$ cat src/rtl/dft_mac_core.sv
// Complex DFT multiply-accumulate engine.
// It runs the n/k loops itself. For each bin k it streams N sample/twiddle reads through a
// two-stage multiply/accumulate pipeline. The accumulated bin is then rounded, saturated and
// offered on a valid/ready result stream.
module dft_mac_core #(
  parameter int unsigned DATA_W = 16,
  parameter int unsigned ADDR_W = 12,
  parameter int unsigned ACC_W  = 40
) (
  input  logic                  clk,
  input  logic                  n_Reset,
  input  logic                  i_start,
  input  logic                  i_inverse,
  input  logic [ADDR_W-1:0]     i_samp_number,
  output logic                  o_busy,
  output logic                  o_done,
  output logic                  o_smp_rd,
  output logic [ADDR_W-1:0]     o_smp_addr,
  input  logic [2*DATA_W-1:0]   i_smp_data,
  output logic                  o_tw_rd,
  output logic [ADDR_W-1:0]     o_tw_addr,
  input  logic [2*DATA_W-1:0]   i_tw_data,
  output logic                  o_res_valid,
  input  logic                  i_res_ready,
  output logic [2*DATA_W-1:0]   o_res_data,
  output logic [ADDR_W-1:0]     o_res_k,
  output logic                  o_ovf
);

  localparam int unsigned PW = 2 * DATA_W + 1;
  localparam logic signed [ACC_W:0] RndBias = (ACC_W + 1)'(2 ** (DATA_W - 2));
  localparam logic signed [ACC_W:0] SatMax  = (ACC_W + 1)'(2 ** (DATA_W - 1) - 1);
  localparam logic signed [ACC_W:0] SatMin  = ~SatMax;

  typedef enum logic [2:0] {StIdle, StRun, StDrain, StOut, StDone} state_e;

  state_e                   state_q, state_d;
  logic [ADDR_W-1:0]        len_q, len_d;
  logic                     inv_q, inv_d;
  logic [ADDR_W-1:0]        k_q, k_d;
  logic [ADDR_W-1:0]        n_q, n_d;
  logic [ADDR_W-1:0]        m_q, m_d;
  logic                     drain_q, drain_d;
  logic                     clr_acc, clr_ovf;
  logic [ADDR_W:0]          m_sum, m_sub, k_next;

  logic                     rd_q, p_vld_q, ovf_q;
  logic signed [PW-1:0]     p_re_q, p_im_q, prod_re, prod_im;
  logic signed [ACC_W-1:0]  acc_re_q, acc_im_q;
  logic signed [DATA_W-1:0] xr, xi, wr, wi;
  logic signed [PW-1:0]     e_rr, e_ii, e_ri, e_ir;
  logic [DATA_W:0]          rs_re, rs_im;

  // Round half up, arithmetic shift down to DATA_W, clamp. The MSB of the result flags a clamp.
  function automatic logic [DATA_W:0] round_sat(input logic signed [ACC_W-1:0] a);
    logic signed [ACC_W:0] t;
    t = $signed({a[ACC_W-1], a}) + RndBias;
    t = t >>> (DATA_W - 1);
    if (t > SatMax) begin
      round_sat = {1'b1, 1'b0, {(DATA_W - 1){1'b1}}};
    end else if (t < SatMin) begin
      round_sat = {1'b1, 1'b1, {(DATA_W - 1){1'b0}}};
    end else begin
      round_sat = {1'b0, t[DATA_W-1:0]};
    end
  endfunction

  // Full-precision complex product. The inverse transform conjugates the twiddle by flipping
  // the sign of the wi terms here, so no DATA_W negation is needed that could overflow.
  always_comb begin
    xr = i_smp_data[2*DATA_W-1:DATA_W];
    xi = i_smp_data[DATA_W-1:0];
    wr = i_tw_data[2*DATA_W-1:DATA_W];
    wi = i_tw_data[DATA_W-1:0];
    e_rr = PW'(xr) * PW'(wr);
    e_ii = PW'(xi) * PW'(wi);
    e_ri = PW'(xr) * PW'(wi);
    e_ir = PW'(xi) * PW'(wr);
    if (inv_q) begin
      prod_re = e_rr + e_ii;
      prod_im = e_ir - e_ri;
    end else begin
      prod_re = e_rr - e_ii;
      prod_im = e_ri + e_ir;
    end
  end

  // Rounded and saturated view of the accumulators.
  always_comb begin
    rs_re = round_sat(acc_re_q);
    rs_im = round_sat(acc_im_q);
  end

  // Next-state, loop counters and stream/strobe outputs.
  always_comb begin
    state_d     = state_q;
    len_d       = len_q;
    inv_d       = inv_q;
    k_d         = k_q;
    n_d         = n_q;
    m_d         = m_q;
    drain_d     = drain_q;
    clr_acc     = 1'b0;
    clr_ovf     = 1'b0;
    o_busy      = (state_q != StIdle);
    o_done      = 1'b0;
    o_smp_rd    = 1'b0;
    o_tw_rd     = 1'b0;
    o_smp_addr  = '0;
    o_tw_addr   = '0;
    o_res_valid = 1'b0;
    o_res_k     = '0;
    o_res_data  = '0;
    m_sum       = {1'b0, m_q} + {1'b0, k_q};
    m_sub       = m_sum - {1'b0, len_q};
    k_next      = {1'b0, k_q} + (ADDR_W + 1)'(1);
    unique case (state_q)
      StIdle: begin
        if (i_start && (i_samp_number != '0)) begin
          len_d   = i_samp_number;
          inv_d   = i_inverse;
          k_d     = '0;
          n_d     = '0;
          m_d     = '0;
          clr_acc = 1'b1;
          clr_ovf = 1'b1;
          state_d = StRun;
        end
      end
      StRun: begin
        o_smp_rd   = 1'b1;
        o_tw_rd    = 1'b1;
        o_smp_addr = n_q;
        o_tw_addr  = m_q;
        n_d        = n_q + ADDR_W'(1);
        // m tracks (k*n) mod N incrementally; m+k < 2N so one subtraction suffices
        m_d        = (m_sum >= {1'b0, len_q}) ? m_sub[ADDR_W-1:0] : m_sum[ADDR_W-1:0];
        if (n_q == len_q - ADDR_W'(1)) begin
          drain_d = 1'b0;
          state_d = StDrain;
        end
      end
      StDrain: begin
        drain_d = 1'b1;
        if (drain_q) begin
          state_d = StOut;
        end
      end
      StOut: begin
        o_res_valid = 1'b1;
        o_res_k     = k_q;
        o_res_data  = {rs_re[DATA_W-1:0], rs_im[DATA_W-1:0]};
        if (i_res_ready) begin
          k_d     = k_next[ADDR_W-1:0];
          n_d     = '0;
          m_d     = '0;
          clr_acc = 1'b1;
          state_d = (k_next < {1'b0, len_q}) ? StRun : StDone;
        end
      end
      StDone: begin
        o_done  = 1'b1;
        state_d = StIdle;
      end
      default: state_d = StIdle;
    endcase
    o_ovf = ovf_q;
  end

  // Control state register.
  always_ff @(posedge clk) begin
    if (!n_Reset) begin
      state_q <= StIdle;
      len_q   <= '0;
      inv_q   <= 1'b0;
      k_q     <= '0;
      n_q     <= '0;
      m_q     <= '0;
      drain_q <= 1'b0;
    end else begin
      state_q <= state_d;
      len_q   <= len_d;
      inv_q   <= inv_d;
      k_q     <= k_d;
      n_q     <= n_d;
      m_q     <= m_d;
      drain_q <= drain_d;
    end
  end

  // Datapath: product register, accumulators and sticky overflow.
  always_ff @(posedge clk) begin
    if (!n_Reset) begin
      rd_q     <= 1'b0;
      p_vld_q  <= 1'b0;
      p_re_q   <= '0;
      p_im_q   <= '0;
      acc_re_q <= '0;
      acc_im_q <= '0;
      ovf_q    <= 1'b0;
    end else begin
      rd_q    <= o_smp_rd;
      p_vld_q <= rd_q;
      if (rd_q) begin
        p_re_q <= prod_re;
        p_im_q <= prod_im;
      end
      if (clr_acc) begin
        acc_re_q <= '0;
        acc_im_q <= '0;
      end else if (p_vld_q) begin
        acc_re_q <= acc_re_q + ACC_W'(p_re_q);
        acc_im_q <= acc_im_q + ACC_W'(p_im_q);
      end
      if (clr_ovf) begin
        ovf_q <= 1'b0;
      end else if ((state_q == StOut) && (rs_re[DATA_W] || rs_im[DATA_W])) begin
        ovf_q <= 1'b1;
      end
    end
  end

endmodule

$ cat config.mk
export PLATFORM = ihp-sg13g2
export DESIGN_NAME = dft_mac_core
export DESIGN_NICKNAME = d
export VERILOG_FILES = /design/src/rtl/dft_mac_core.sv
export SDC_FILE = /design/constraint.sdc
export NUM_CORES = 2
export LEC_CHECK = 0
export ABC_AREA = 1
export ABC_CLOCK_PERIOD_IN_PS = 6800
export BUFFER_PORTS_ARGS = -buffer_cell sg13g2_buf_2
export CORE_MARGIN = 25
export CORE_UTILIZATION = 60
export DETAILED_ROUTE_END_ITERATION = 8
export MAX_ROUTING_LAYER = Metal4
export PLACE_DENSITY = 0.74
export SLEW_MARGIN = 5
export SYNTH_ARGS = -nofsm -noshare
export SYNTH_HDL_FRONTEND = slang
export SYNTH_SLANG_ARGS = --single-unit
$ cat constraint.sdc
create_clock -name clk -period 6.8 [get_ports clk]
set_input_delay 0 -clock clk [delete_from_list [all_inputs] [get_ports clk]]
set_output_delay 0 -clock clk [all_outputs]
set_load 0.02 [all_outputs]
After elaboration in Yosys (flattened, before gate mapping). Cells that the tools add are included. W data, S select, Z words.

Logic and storage cells: 95. Memory bits (writable): 0. Register bits after elaboration: 202. Bits in latches: 0. Bits of input ports: 81. Memories: 0. Bits in read-only memories: 0.

Reductions and logical operators: 16. Shifts and indexed selects: 0. Add/subtract/negate cells: 13. Bitwise logic cells: 1. Divide/modulo/power cells: 0. Eq/ne operators: 9. Multiply operators: 4. Muxes and demuxes: 32. Magnitude comparators: 6.

Operator list (number): $mul A16 B16 Y32 (4); $mux W12 (7); $add A40 B16 Y41 const B (2); $add A40 B33 Y40 (2); $pmux W12 S3 (2); $mux W17 (4); $add A32 B32 Y33 (2); $mux W33 (2); $sub A32 B32 Y33 (2); $gt A26 B16 Y1 const B (2); $lt A26 B16 Y1 const B (2); $mux W32 (1); $pmux W12 S2 (1); $mux W3 (5); $add A12 B1 Y13 const B (1); $add A12 B12 Y13 (1); $ge A13 B12 Y1 (1); $lt A13 B12 Y1 (1); $add A12 B1 Y12 const B (1); $eq A12 B12 Y1 (1); $pmux W3 S4 (1); $reduce_bool A12 Y1 (1); $sub A12 B1 Y12 const B (1); $sub A12 B12 Y12 (1); 16 further kinds (33).

Longest topological paths before layout.
Depth in word-level cells: 6. Mapped depth: 66.

Least setup slack after synthesis. No wires, ideal clock.

Kind: input to register. Start: input port i_tw_data[2]. End: register p_re_q[31]. Stages on the path: 59. Library setup time: 124 ps. Arrival: 4007 ps. Required time: 6676 ps. Buffers on the path: 12. Slack: 2670 ps. Path through: buf_8 buf_16 buf_16 nand2_2 o21ai_1 xnor2_1 nand3_1 buf_2 nand2_1 nand2_1 nand3_1 buf_2 nand3_1 buf_2 nand3_1 buf_2 inv_1 a21oi_1 (+23 left out) xnor2_1 nand3_1 buf_4 nand2_2 nand3_1 buf_4 nand2_2 nand3_1 buf_4 nand2_2 nand3_1 nand2_2 nand2_2 nand2_2 nand2_2 nand2_1 nand2_2 a21oi_1.

Cells in the longest elaborated chain, start to end: 3.

RTL lines: from (decl) (RTL line 22) `input logic [2*DATA_W-1:0] i_tw_data,`; $mul A16 B16 Y32 (*) (RTL line 76) `e_ii = PW'(xi) * PW'(wi);`; $sub A32 B32 Y33 or $add A32 B32 Y33 (tied branches) (RTL line 83, 80); $mux W33 (*) (RTL line 79) `if (inv_q) begin`; to (signal assigned) (RTL line 205) `p_re_q <= prod_re;`; to (decl) (RTL line 48) `logic signed [PW-1:0] p_re_q, p_im_q, prod_re, prod_im;`.

Mark *: on every way between the ends. The rest lies on a longest branch, timed or not. A chain may end at the register's enable or synchronous reset.

Worst setup path in the final report.
Start: input port i_tw_data[5]. End: register p_re_q[31].

The elaborated chain is that of the path after synthesis.

==> flow_summary.ini <==
[timing]
setup_ws_ns = 1.01
tns_ns = 0
rsz0062_at_grt = no
hold_viol_final = 0
drv_fanout = 1
skew_ns = 0.0104
tightest_slew_ns = 0.554
finalCriticalPeriod_ns = 5.79
post-route-period-util = 0.851
slew_viol_final = 0
maxSlewHeadroom = 0.779
finalSetupViolCount = 0
fmax_mhz = 173

[critical_path]
cp.required_ns = 6.93
r2r_cells = 44
cp_data_arrival_time_ns = 5.91
worst-setup-path-type = input port to flop
cp_max_fo = 8
r2r_end = acc_re_q[39]
max_stage_delay_ns = 0.39
critPathCaptureType = flop
crit_family = simple AND/OR/NAND/NOR gates
critPathLaunchType = input port
r2r-start = acc_re_q[1]
path_common_cell = nand2_2
path_buf_inv = 7
rrSetupSlack_ns = 2.13
crit_slowest_cell = nand3_1

[global_route]
grt_pass1_wl_um = 397000
grt_max_degree = 9
grt_pass1_vias = 63574
track_usage = 0.182
grt.overflow.total = 0
grt_antenna_before_repair = 2

[floorplan]
pin_count = 155
core_um2 = 191000
taps = 0
dieArea_um2 = 240000
num_rows = 115
fp.dieH_um = 490
die_w_um = 490
start_util = 0.608

[route]
route.detailed.wl_per_inst_um = 22.5
drcViolationCount = 0
routed_wl_um = 255000
drt-vias-per-instance = 5.87
drtIter0Drc = 3962
firstDrtPassIters = 5
dr_total_vias = 66311
final_antenna_net_count = 0

[placement]
port_buffers = 154
place_ws_ns = 0.879
dpl.hpwl_um = 222000
place_inst = 11245
gp_congestion = 0.664

[cts]
clkTransAtPathRegs_ns = 0.03
cts_tree = built
htreeDepth = 2
cts_setup_buffers = 0
clock-root-buffer = buf_16
cts.sink_count = 202
numCtsBuffers = 31
clkLatencyLatePin_ns = 0.26
cts.path.max_buffers = 3

[logic_synthesis]
seq_area_frac_synth = 0.0853
synth-warning-count = 1
avgSynthCellArea_um2 = 10.4
yosysUniqueCellTypes = 38
synth_cells = 11132
synthFlopType = dfrbpq_1
synth-seq-cells = 202
netlist_area_um2 = 116000

[finish]
area_growth_pct = -0.395
final_nets = 11373
layout-drive-gt1-share = 0.0609
final_cells = 11298

[hold_path]
hp-class = input port to flop
hold_depth = 4
hold_end = o_ovf
min_from = i_start

[outcome]
violations = max-fanout violations
status = complete, but fails checks

[run]
cap_violations = 0
layout by cell type, fill, tap and decap left out, drive strengths merged:
cell type,netlist,routed
nand3b,45,45
a221oi,11,11
nand2,2623,2623
and3,3,3
a22oi,75,75
a21oi,868,868
a21o,263,263
antennanp,0,4
nand2b,353,353
dfrbpq,202,202
xor2,978,978
nor2,1005,1005
or2,47,47
dlygate4sd3,0,14
nor2b,245,245
inv,1121,1121
o21ai,408,408
tiehi,1,202
xnor2,1283,1283
buf,655,604
nor4,10,10
nor3,66,66
and2,296,296
nand4,12,12
nand3,560,560
sequential cells by signal, indices dropped and copies added (netlist names):
| signal | count |
|---|---|
| n_q | 12 |
| rd_q | 1 |
| p_im_q | 33 |
| len_q | 12 |
| inv_q | 1 |
| drain_q | 1 |
| p_re_q | 33 |
| acc_re_q | 40 |
| m_q | 12 |
| acc_im_q | 40 |
| state_q | 3 |
| o_ovf | 1 |
| k_q | 12 |
| p_vld_q | 1 |
what timing repair did:
action	CTS	global route
gates resized for setup	0	0
endpoints found under the hold margin	16	0
hold buffers	14	0
cells by family (layout without fill, tap and decap cells):
kind of cell              count (synthesis)  count (layout)  synth area share
AOI/OAI and AO/OA                      1625            1625             0.138
other                                     1             206         0.0000625
xor gates and xnor gates               2261            2261             0.283
DFF                                     202             202            0.0853
buffers and inverters                  1778            1739             0.124
and+or+nand+nor                        5265            5265             0.370
final cells by class:
type	count	area, µm²
antenna	4	21.8
clock buffer	35	1540
fill	11244	75300
inverter	1121	6240
multi-input combinational	9151	91800
sequential	202	9900
tie	202	1470
timing repair buffer	583	4650
worst reg2reg max path, delay by kind of cell, from the launching register on:
kind	cells	stage delay (ns)
xor gates and xnor gates	2	0.23
buffers and inverters	7	0.44
DFF	1	0.20
and+or+nand+nor	15	1.19
AOI/OAI and AO/OA	20	2.50
how the worst max path moves through the flow:
stage	startpoint	endpoint	slack [ns]	cells past startpoint
final	i_tw_data[5]	p_re_q[31]	1.01	54
after global routing	i_tw_data[5]	p_re_q[29]	0.52	52
after CTS	i_tw_data[5]	p_re_q[31]	1.14	54
after detailed placement	i_tw_data[5]	p_re_q[31]	0.88	54
after global placement	i_tw_data[5]	p_re_q[31]	1.10	53
after floorplan	i_tw_data[2]	p_re_q[31]	2.67	59
metrics by stage:
stage / utilization / hold WS, ns / area [µm²]
final: 0.605 / 0.0971 / 116000
after global routing: 0.605 / 0.0816 / 116000
after CTS: 0.605 / 0.0499 / 116000
after detailed placement: 0.596 / 0.226 / 114000
after global placement: 0.596 / 0.221 / 114000
after floorplan: - / 0.141 / 118000
cell usage after synthesis, types with 70 or more instances:
cell type,instances,share of area
a21o_1,263,0.029
a21oi_1,846,0.066
a22oi_1,75,0.0070
and2_1,295,0.023
buf_1,311,0.019
buf_2,177,0.014
buf_4,70,0.0088
dfrbpq_1,202,0.085
inv_1,1068,0.050
nand2_1,2275,0.14
nand2_2,348,0.033
nand2b_1,332,0.026
nand3_1,560,0.044
nor2_1,972,0.061
nor2b_1,235,0.018
o21ai_1,408,0.032
xnor2_1,1283,0.16
xor2_1,978,0.12
metal layers:
layer / up-vias / wire [µm] / global-route usage
Metal5: - / 0 / -
Metal4: 0 / 16300 / 0.00624
Metal3: 2131 / 112000 / 0.216
Metal2: 29578 / 126000 / 0.316
Metal1: 34602 / - / -
Power is left out: the tool's default activity adds up to more than one toggle a clock period on the data nets, which glitch-free logic cannot reach.
